## config.mk

```make
export PLATFORM = ihp-sg13g2
export DESIGN_NAME = encoder_16x4
export DESIGN_NICKNAME = d
export VERILOG_FILES = /design/src/rtl/encoder_pkg.sv /design/src/rtl/prio_find_16.sv /design/src/rtl/encoder_16x4.sv
export SDC_FILE = /design/constraint.sdc
export NUM_CORES = 1
export LEC_CHECK = 0
export ABC_CLOCK_PERIOD_IN_PS = 2200
export BUFFER_PORTS_ARGS = -buffer_cell sg13g2_buf_2
export CAP_MARGIN = 20
export CORE_MARGIN = 22
export CORE_UTILIZATION = 23
export DETAILED_ROUTE_END_ITERATION = 8
export PLACE_DENSITY = 0.49
export SYNTH_ARGS = -nofsm -noshare
export SYNTH_HDL_FRONTEND = slang
export SYNTH_SLANG_ARGS = --single-unit
export TNS_END_PERCENT = 100
```

## constraint.sdc

```tcl
create_clock -name clk -period 2.2 [get_ports clk]
set_clock_uncertainty 0.05 [all_clocks]
set_input_delay 0.11 -clock clk [delete_from_list [all_inputs] [get_ports clk]]
set_output_delay 0.11 -clock clk [all_outputs]
set_load 0.01 [all_outputs]
```

## src/rtl/encoder_pkg.sv

```systemverilog
// Shared widths, result type and bit-count helper for the 16-to-4 encoder.
// Consumed by encoder_16x4 and prio_find_16.
package encoder_pkg;

    localparam int IN_W   = 16;
    localparam int CODE_W = 4;
    localparam int CNT_W  = 8;
    localparam int POP_W  = $clog2(IN_W + 1);

    localparam logic [CNT_W-1:0] CNT_MAX = CNT_W'(255);

    typedef struct packed {
        logic [CODE_W-1:0] y;
        logic              none;
        logic              multi;
    } enc_result_t;

    function automatic logic [POP_W-1:0] popcount16(input logic [IN_W-1:0] v);
        logic [POP_W-1:0] cnt;
        cnt = '0;
        for (int b = 0; b < IN_W; b++) begin
            cnt = cnt + POP_W'(v[b]);
        end
        return cnt;
    endfunction

endpackage

```

## src/rtl/prio_find_16.sv

```systemverilog
// Combinational circular priority search over a 16-bit request vector,
// scanning upward or downward from i_start with wrap-around.
module prio_find_16
    import encoder_pkg::*;
#(
    parameter bit SEARCH_UP = 1'b0
) (
    input  logic [IN_W-1:0]   i_vec,
    input  logic [CODE_W-1:0] i_start,
    output logic [CODE_W-1:0] o_index,
    output logic              o_found
);

    logic [CODE_W-1:0] w_pos;

    always_comb begin
        o_index = '0;
        o_found = 1'b0;
        w_pos   = i_start;
        // Walk furthest candidate first so the hit nearest i_start overwrites the rest.
        for (int k = IN_W - 1; k >= 0; k--) begin
            w_pos = SEARCH_UP ? (i_start + CODE_W'(k)) : (i_start - CODE_W'(k));
            if (i_vec[w_pos]) begin
                o_index = w_pos;
                o_found = 1'b1;
            end
        end
    end

endmodule

```

## src/rtl/encoder_16x4.sv

```systemverilog
// 16-to-4 priority encoder with one-deep ready/valid output register and multi-hot counter.
// Define ENCODER_ROUND_ROBIN_EN for rotating priority; default is fixed highest-bit-wins.
module encoder_16x4
    import encoder_pkg::*;
(
    input  logic              clk,
    input  logic              rst_n,
    input  logic              en,
    input  logic [IN_W-1:0]   i,
    input  logic              in_valid,
    output logic              in_ready,
    output logic [CODE_W-1:0] y,
    output logic              none,
    output logic              multi,
    output logic              out_valid,
    input  logic              out_ready,
    output logic [CNT_W-1:0]  mh_cnt
);

`ifdef ENCODER_ROUND_ROBIN_EN
    localparam bit SEARCH_UP = 1'b1;
`else
    localparam bit SEARCH_UP = 1'b0;
`endif

    logic              w_accept;
    logic [CODE_W-1:0] w_start;
    logic [CODE_W-1:0] w_index;
    logic              w_found;
    enc_result_t       w_res;

    enc_result_t       r_res_p1;
    logic              r_vld_p1;
    logic [CNT_W-1:0]  r_mh_cnt;

    // A slot frees up when it is empty or being drained on this same edge.
    assign in_ready = en && (!r_vld_p1 || out_ready);
    assign w_accept = in_valid && in_ready;

`ifdef ENCODER_ROUND_ROBIN_EN
    logic [CODE_W-1:0] r_ptr;

    assign w_start = r_ptr;

    always_ff @(posedge clk or negedge rst_n) begin
        if (!rst_n) begin
            r_ptr <= '0;
        end else if (w_accept && w_found) begin
            r_ptr <= w_index + CODE_W'(1);
        end
    end
`else
    assign w_start = CODE_W'(IN_W - 1);
`endif

    prio_find_16 #(
        .SEARCH_UP (SEARCH_UP)
    ) u_find (
        .i_vec   (i),
        .i_start (w_start),
        .o_index (w_index),
        .o_found (w_found)
    );

    always_comb begin
        w_res       = '0;
        w_res.y     = w_found ? w_index : '0;
        w_res.none  = !w_found;
        w_res.multi = (popcount16(i) >= POP_W'(2));
    end

    // Stage p1: registered result and its valid flag.
    always_ff @(posedge clk or negedge rst_n) begin
        if (!rst_n) begin
            r_res_p1 <= '0;
            r_vld_p1 <= 1'b0;
        end else if (w_accept) begin
            r_res_p1 <= w_res;
            r_vld_p1 <= 1'b1;
        end else if (out_ready) begin
            r_vld_p1 <= 1'b0;
        end
    end

    always_ff @(posedge clk or negedge rst_n) begin
        if (!rst_n) begin
            r_mh_cnt <= '0;
        end else if (w_accept && w_res.multi && (r_mh_cnt != CNT_MAX)) begin
            r_mh_cnt <= r_mh_cnt + CNT_W'(1);
        end
    end

    assign y         = r_res_p1.y;
    assign none      = r_res_p1.none;
    assign multi     = r_res_p1.multi;
    assign out_valid = r_vld_p1;
    assign mh_cnt    = r_mh_cnt;

endmodule

```

Yosys cells after proc, flatten, opt, wreduce, memory -nomap -nowiden

Index checks and enable logic that the tools add are counted.

Output and inout port bits: 16
Word-level logic and storage cells: 65
Register bits after elaboration: 15

Magnitude comparators: 1
Mux-type cells: 34
Equal/unequal tests: 1
Add/sub/neg operators: 16
Reduce and logical (&&, ||, !) cells: 8

Operator list:

| operator              | number |
|---|---|
| $add A5 B1 Y5         | 11 |
| $mux W4               | 9 |
| $mux W1               | 19 |
| $mux W3               | 4 |
| $add A8 B1 Y8 const B | 1 |
| $ne A8 B8 Y1 const B  | 1 |
| $add A4 B1 Y5         | 1 |
| $ge A5 B2 Y1 const B  | 1 |
| $add A3 B1 Y4         | 1 |
| $logic_and A1 B1 Y1   | 4 |
| $mux W2               | 2 |
| $add A2 B1 Y3         | 1 |
| $add A1 B1 Y2         | 1 |
| $logic_not A1 Y1      | 2 |
| $reduce_bool A2 Y1    | 1 |
| $logic_or A1 B1 Y1    | 1 |

Depth between registers and ports, before layout

Gate-level depths: netlist (run 1).

Word-level depth: 18
Mapped depth: 9

Hierarchy

From an unflattened synthesis (run 1), not the netlist that was laid out.

Cells, all modules: 430
Area total of the unflattened synthesis: 5901.8 um2

By module, submodules not included:

| module       | sequential area each (um2) | cells each | times used | area each (um2) |
|---|---|---|---|---|
| prio_find_16 | 0.0                        | 338        | 1          | 4359.7 |
| encoder_16x4 | 734.8                      | 92         | 1          | 1542.1 |

Worst setup path after synthesis (run 1)

OpenSTA, ideal clock, no wires.

Kind: input to register
Start point: input i[15]
End point: register r_mh_cnt[6], in the netlist mh_cnt[6]
Arrival time: 1.045 ns
Buffers on the path: 2
Setup slack: 0.988 ns
Stages: 9
Setup time: 0.118 ns
Cell sequence: buf_8 and2_1 o21ai_1 and2_1 mux2_2 o21ai_1 buf_4 a21oi_2 mux2_1

Cells in the longest elaborated chain, start to end: 4

Ends and longest elaborated chain:

| what                              | line               | text |
|---|---|---|
| start: declaration                | encoder_16x4.sv:9  | `input logic [IN_W-1:0] i,` |
| $add A5 B1 Y5                     | encoder_pkg.sv:22  | `cnt = cnt + POP_W'(v[b]);` |
| $ge A5 B2 Y1                      | encoder_16x4.sv:69 | `w_res.multi = (popcount16(i) >= POP_W'(2));` |
| $logic_and A1 B1 Y1 (2 in series) | encoder_16x4.sv:88 | `end else if (w_accept && w_res.multi && (r_mh_cnt != CNT_MAX)) begin` |
| end signal: assignment            | encoder_16x4.sv:89 | `r_mh_cnt <= r_mh_cnt + CNT_W'(1);` |
| end: declaration                  | encoder_16x4.sv:34 | `logic [CNT_W-1:0] r_mh_cnt;` |

Every way passes these cells.
A chain may end at the register's enable or synchronous reset.

Final worst setup path (run 1)

Start point: input i[15]
End point: register r_mh_cnt[4], in the netlist mh_cnt[4]

The elaborated chain is that of the path after synthesis.

==> flow_metrics.env, run 1 <==
export IMPL_hold_start="out_ready"
export IMPL_max_cap_viol_count=0
export IMPL_power_density_nw_per_um2=338.4
export IMPL_synth_top_area_share_pct=37.37
export IMPL_synthCells=132
export IMPL_hold_ws_ns=0.06934
export IMPL_drt_pass1_iterations=4
export IMPL_p_leak_uw=0.3782
export IMPL_antenna_found_initial=0
export IMPL_endpoint_kind="flip-flop"
export IMPL_synth_top_flop_cell="dfrbpq_1"
export IMPL_drt_antenna_violating_nets=0
export IMPL_grt_max_degree=9
export IMPL_fmax_mhz=707.8
export IMPL_syn_nets=153
export IMPL_vias=1027
export IMPL_hold_buffers=0
export IMPL_ctsRootBufferMaster="buf_4"
export IMPL_synth_seq_cells=15
export IMPL_num_rows=24
export IMPL_rsz0062_at_grt="no"
export IMPL_drc_errors=0
export IMPL_antenna_cells=0
export IMPL_drt_initial_drc_count=52
export IMPL_cts_tree="done"
export IMPL_synth_area_top_cells="dfrbpq_1 (37%), xor2_1 (6.6%), o21ai_1 (5.5%), a21oi_1 (4.6%), and2_1 (4.2%)"
export IMPL_setup_tns_ns=0
export IMPL_hold_path_class="in2reg"
export IMPL_yosysWarningCount=1
export IMPL_tightestPinTransition_ns=0.4035
export IMPL_setup_viol=0
export IMPL_ff2ff_path_depth=6
export IMPL_arrival_ns=1.42
export IMPL_wl_um=4425
export IMPL_synth_distinct_cells=29
export IMPL_start_util_pct=23.52
export IMPL_globalRoute_totalOverflow=0
export IMPL_peakVddDrop_v=0.003180
export IMPL_drt_wirelength_per_cell_um=25.43
export IMPL_postCtsSetupBuffers=0
export IMPL_post_synth_top_count_cell="dfrbpq_1"
export IMPL_rrSetupSlack_ns=0.95
export IMPL_grt_pass1_vias=1141
export IMPL_rr_endpoint="mh_cnt[4]"
export IMPL_drive_above_1_share_pct=25.86
export IMPL_chipHeight_um=136.5
export IMPL_fill_cells=612
export IMPL_fin_crit_ns=1.413
export IMPL_cts_clk_slew_worst_paths_ns=0.04
export IMPL_min_period_over_period_pct=64.22
export IMPL_die_area_um2=18630
export IMPL_ctsLongestPathBuffers=2
export IMPL_yosys_area_top_type="dfrbpq_1"
export IMPL_endpoint="mh_cnt[4]"
export IMPL_syn_area_per_cell_um2=14.90
export IMPL_htree_levels=2
export IMPL_die_w_um=136.5
export IMPL_drv_fanout=0
export IMPL_start_kind="primary input"
export IMPL_synth_top_cells_by_count="dfrbpq_1 (15), o21ai_1 (12), a21oi_1 (10)"
export IMPL_finalMaxSlewViolations=0
export IMPL_ctsResizeCount=0
export IMPL_ios=37
export IMPL_slew_headroom_pct=83.91
export IMPL_status="completed"
export IMPL_clock_sinks=15
export IMPL_hold_viol=0
export IMPL_grt_pass1_wl_um=6782
export IMPL_clk_insertion_delay_late_ns=0.18
export IMPL_area_delta_synth_final_pct=19.00
export IMPL_cts_buffers=5
export IMPL_path_class="in2reg"
export IMPL_hpwl_um=3757
export IMPL_nets=196
export IMPL_place_congestion=0.5296
export IMPL_track_usage_pct=3.413
export IMPL_cp_max_fo=8
export IMPL_seq_area_frac_synth_pct=37.37
export IMPL_r2r_start="mh_cnt[0]"
export IMPL_viasPerCell=5.902
export IMPL_startpoint="i[15]"
export IMPL_critPathRequiredTime_ns=2.21
export IMPL_port_buffers=36
export IMPL_tap_cell_count=0
export IMPL_synth_area_um2=1967
export IMPL_core_area_um2=8361
==> routing by layer <==
layer | vias to the layer above | routed length (um) | global-route usage [%]
Metal1 | 564 | - | -
Metal2 | 450 | 2037 | 7.243
Metal5 | - | 10 | 0
Metal4 | 2 | 18 | 0
Metal3 | 11 | 2358 | 6.459
==> state kept, by name, indices dropped and copies added, names as in the netlist <==
| name | cells |
|---|---|
| mh_cnt | 8 |
| multi | 1 |
| none | 1 |
| out_valid | 1 |
| y | 4 |
==> final cells by class <==
type | count | area (um2) | share of cell area [%]
flip-flops and latches | 15 | 734.8 | 31.40
clock buffers | 5 | 72.58 | 3.101
clock inverters | 1 | 5.443 | 0.2326
repair buffers | 40 | 355.6 | 15.19
multi-input cells | 107 | 1139 | 48.68
inverters | 6 | 32.66 | 1.395
==> stage by stage <==
step	area, um2	util, %	power [uW]	cells	setup slack [ns]
2_1_floorplan	1967	-	563.1	132	0.9876
3_5_place_dp	2263	27.06	651.9	168	0.5922
3_3_place_gp	2263	27.06	652.1	168	0.5927
4_1_cts	2341	27.99	803.3	174	0.7911
5_1_grt	2341	27.99	831.7	174	0.7041
6_report	2341	27.99	791.9	174	0.7871
==> critical path, stage by stage <==
cell and delay, ns:
buf_2 0.07, buf_1 0.11, and2_1 0.10, o21ai_1 0.10, and2_1 0.12, mux2_2 0.19
o21ai_1 0.34, a21oi_1 0.17, xor2_1 0.12
==> layout by cell type (no fill, tap or decap), types with 2 or more instances in the layout <==
| cell type | Yosys | routed |
|---|---|---|
| nor4_1 | 2 | 2 |
| nand3_1 | 6 | 6 |
| nor2b_1 | 6 | 6 |
| buf_2 | 0 | 36 |
| xor2_1 | 9 | 9 |
| xnor2_1 | 5 | 5 |
| a21o_1 | 3 | 3 |
| nor2_1 | 4 | 4 |
| nand4_1 | 4 | 4 |
| and3_1 | 3 | 3 |
| mux2_1 | 3 | 3 |
| nor3_1 | 7 | 7 |
| inv_1 | 6 | 7 |
| nand2b_1 | 3 | 3 |
| dfrbpq_1 | 15 | 15 |
| buf_1 | 1 | 4 |
| o21ai_1 | 12 | 12 |
| nand2_1 | 7 | 7 |
| a21oi_1 | 10 | 10 |
| a21oi_2 | 2 | 2 |
| a22oi_1 | 6 | 6 |
| buf_4 | 2 | 5 |
| and2_1 | 9 | 9 |
==> report_power, final <==
group          internal (uW)  switching (uW)
registers                437            33.3
clock network           84.5            64.5
logic                   87.3            85.0
total                    609             183
==> worst min-delay path by stage <==
stage,end,slack (ns),depth (start not counted)
after CTS,out_valid,0.06,3
after global routing,out_valid,0.09,3
after detailed placement,y[3],0.23,2
final,out_valid,0.07,3
after floorplan,mh_cnt[0],0.16,0
after global placement,y[3],0.23,2
==> cells by family after synthesis <==
kind of cell | count (synthesis) | share of synthesized area (%)
DFF | 15 | 37.37
muxes | 4 | 3.783
xor gates and xnor gates | 14 | 10.33
buffers and inverters | 10 | 4.705
and+or+nand+nor | 56 | 26.94
AOI/OAI and AO/OA | 33 | 16.87
Power figures use the tool's default switching activity.
==> run 2, diff against run 1 <==
--- a/config.mk
+++ b/config.mk
@@ -5,7 +5,7 @@
 export SDC_FILE = /design/constraint.sdc
 export NUM_CORES = 1
 export LEC_CHECK = 0
-export ABC_CLOCK_PERIOD_IN_PS = 2200
+export ABC_CLOCK_PERIOD_IN_PS = 1300
 export BUFFER_PORTS_ARGS = -buffer_cell sg13g2_buf_2
 export CAP_MARGIN = 20
 export CORE_MARGIN = 22
==> constraint.sdc (replaced) <==
create_clock -name clk -period 1.3 [get_ports clk]
set_clock_uncertainty 0.05 [all_clocks]
set_input_delay 0.065 -clock clk [delete_from_list [all_inputs] [get_ports clk]]
set_output_delay 0.065 -clock clk [all_outputs]
set_load 0.01 [all_outputs]
==> run 2 against run 1 <==
Compared with the run above:
- total power up 73%
- sequential power grew 66%
- via count is 3.8% higher
- first-iteration DRC count stayed put
- non-clock buffer count increased by 13
- clock power is 70% higher
- global-route usage is 0.062 points higher
- critical path depth is 2 lower
- utilization grew 1.4 points
- highest routed layer is now Metal4
==> flow_metrics.env, run 2 (synthesized netlist as in run 1, its figures left out) <==
export IMPL_htree_levels=2
export IMPL_ctsResizeCount=0
export IMPL_fmax_mhz=870.2
export IMPL_endpoint_kind="flip-flop"
export IMPL_grt_use_metal2_pct=7.452
export IMPL_drt_pass1_iterations=3
export IMPL_layout_common_cells="buf_2 (38), dfrbpq_1 (15), buf_1 (14), o21ai_1 (12), a21oi_1 (10)"
export IMPL_final_common_cell="buf_2"
export IMPL_r2r_start="out_valid"
export IMPL_busiest_layer="Metal2"
export IMPL_rsz0062_at_grt="no"
export IMPL_power_frac_comb_pct=24.6
export IMPL_drt_wirelength_per_cell_um=24.14
export IMPL_start_kind="flip-flop"
export IMPL_slew_headroom_pct=91.38
export IMPL_viasPerCell=5.701
export IMPL_cts_clk_slew_worst_paths_ns=0.04
export IMPL_ff2ff_path_depth=7
export IMPL_vias=1066
export IMPL_hold_buffers=0
export IMPL_antenna_found_initial=0
export IMPL_p_switching_uw=319.6
export IMPL_wl_um=4514
export IMPL_arrival_ns=1.16
export IMPL_grt_max_degree=9
export IMPL_tightestPinTransition_ns=0.2161
export IMPL_dp_cells=181
export IMPL_rrSetupSlack_ns=0.15
export IMPL_antenna_cells=0
export IMPL_die_w_um=136.5
export IMPL_setup_tns_ns=0
export IMPL_path_class="reg2reg"
export IMPL_p_leak_uw=0.3748
export IMPL_port_buffers=36
export IMPL_drt_initial_drc_count=52
export IMPL_metal3_usage_pct=6.518
export IMPL_grt_pass1_wl_um=6890
export IMPL_cp_max_fo=8
export IMPL_finalMaxSlewViolations=0
export IMPL_ctsRootBufferMaster="buf_4"
export IMPL_clock_sinks=15
export IMPL_drive_above_1_share_pct=25.67
export IMPL_area_delta_synth_final_pct=24.82
export IMPL_rr_endpoint="mh_cnt[4]"
export IMPL_die_area_um2=18630
export IMPL_netSwitchingFraction_pct=23.34
export IMPL_max_cap_viol_count=0
export IMPL_critPathRequiredTime_ns=1.31
export IMPL_stdcell_area_um2=2455
export IMPL_seqPwrFrac_pct=56.9
export IMPL_postCtsSetupBuffers=0
export IMPL_drv_fanout=0
export IMPL_min_period_over_period_pct=88.39
export IMPL_cts_buffers=5
export IMPL_p_clk_share_pct=18.5
export IMPL_hold_viol=0
export IMPL_finalPower_uw=1370
export IMPL_power_density_nw_per_um2=557.9
export IMPL_largest_reg_flops=8
export IMPL_ctsLongestPathBuffers=2
export IMPL_pre_cts_slack_ns=0.01877
export IMPL_num_rows=24
export IMPL_core_area_um2=8361
export IMPL_drc_errors=0
export IMPL_drt_antenna_violating_nets=0
export IMPL_nets=209
export IMPL_start_util_pct=23.52
export IMPL_hold_start="out_ready"
export IMPL_use_metal4_pct=0
export IMPL_hpwl_um=3767
export IMPL_globalRoute_totalOverflow=0
export IMPL_ios=37
export IMPL_peakVddDrop_v=0.002264
export IMPL_whs_path_depth=3
export IMPL_track_usage_pct=3.474
export IMPL_intPower_uw=1050
export IMPL_place_area_um2=2377
export IMPL_place_congestion=0.5259
export IMPL_tap_cell_count=0
export IMPL_hold_path_class="in2reg"
export IMPL_clk_insertion_delay_late_ns=0.19
export IMPL_setup_viol=0
export IMPL_worst_slack_ns=0.1509
export IMPL_fin_crit_ns=1.149
export IMPL_status="completed"
export IMPL_fill_cells=600
export IMPL_final_cells=187
export IMPL_hold_path_end="out_valid"
export IMPL_grt_pass1_vias=1165
export IMPL_cts_tree="done"
export IMPL_chipHeight_um=136.5
## run 2: final cells by class
| class | count | area (um2) | share of cell area [%] |
|---|---|---|---|
| clock inverter | 1 | 5.443 | 0.2217 |
| sequential | 15 | 734.8 | 29.93 |
| timing repair buffer | 53 | 469.9 | 19.14 |
| inverter | 6 | 32.66 | 1.330 |
| clock buffer | 5 | 72.58 | 2.956 |
| multi-input combinational | 107 | 1139 | 46.42 |
## run 2: power groups by stage
stage	Clock [uW]	Combinational, uW	Sequential (uW)
after CTS	258	345	782
after global routing	275	372	791
final	254	337	779
after floorplan	0	142	811
after global placement	0	346	787
after detailed placement	0	343	788
## run 2: worst max-delay path, stage by stage, from the launching register on
cell,delay (ns)
dfrbpq_1,0.18
nand2b_1,0.05
and2_1,0.12
and2_1,0.19
buf_8,0.12
nand4_1,0.11
a21oi_1,0.11
xor2_1,0.11
## run 2: how the worst max path moves through the flow
stage,from,to,cells past startpoint
2_1_floorplan,i[15],mh_cnt[6],9
5_1_grt,out_valid,mh_cnt[4],7
3_3_place_gp,i[11],mh_cnt[2],8
3_5_place_dp,i[11],mh_cnt[4],8
6_report,out_valid,mh_cnt[4],7
4_1_cts,out_valid,mh_cnt[4],7
## run 2: stage by stage
stage | utilization, % | hold slack [ns]
global placement | 28.43 | 0.2140
detailed placement | 28.43 | 0.2171
CTS | 29.36 | 0.01993
floorplan | - | 0.1120
global route | 29.36 | 0.02220
finish | 29.36 | 0.02215
## run 2: per-layer routing
metal | routed length (um) | part of all wire, %
Metal4 | 5 | 0.11
Metal5 | 0 | 0
Metal2 | 2157 | 48
Metal3 | 2351 | 52
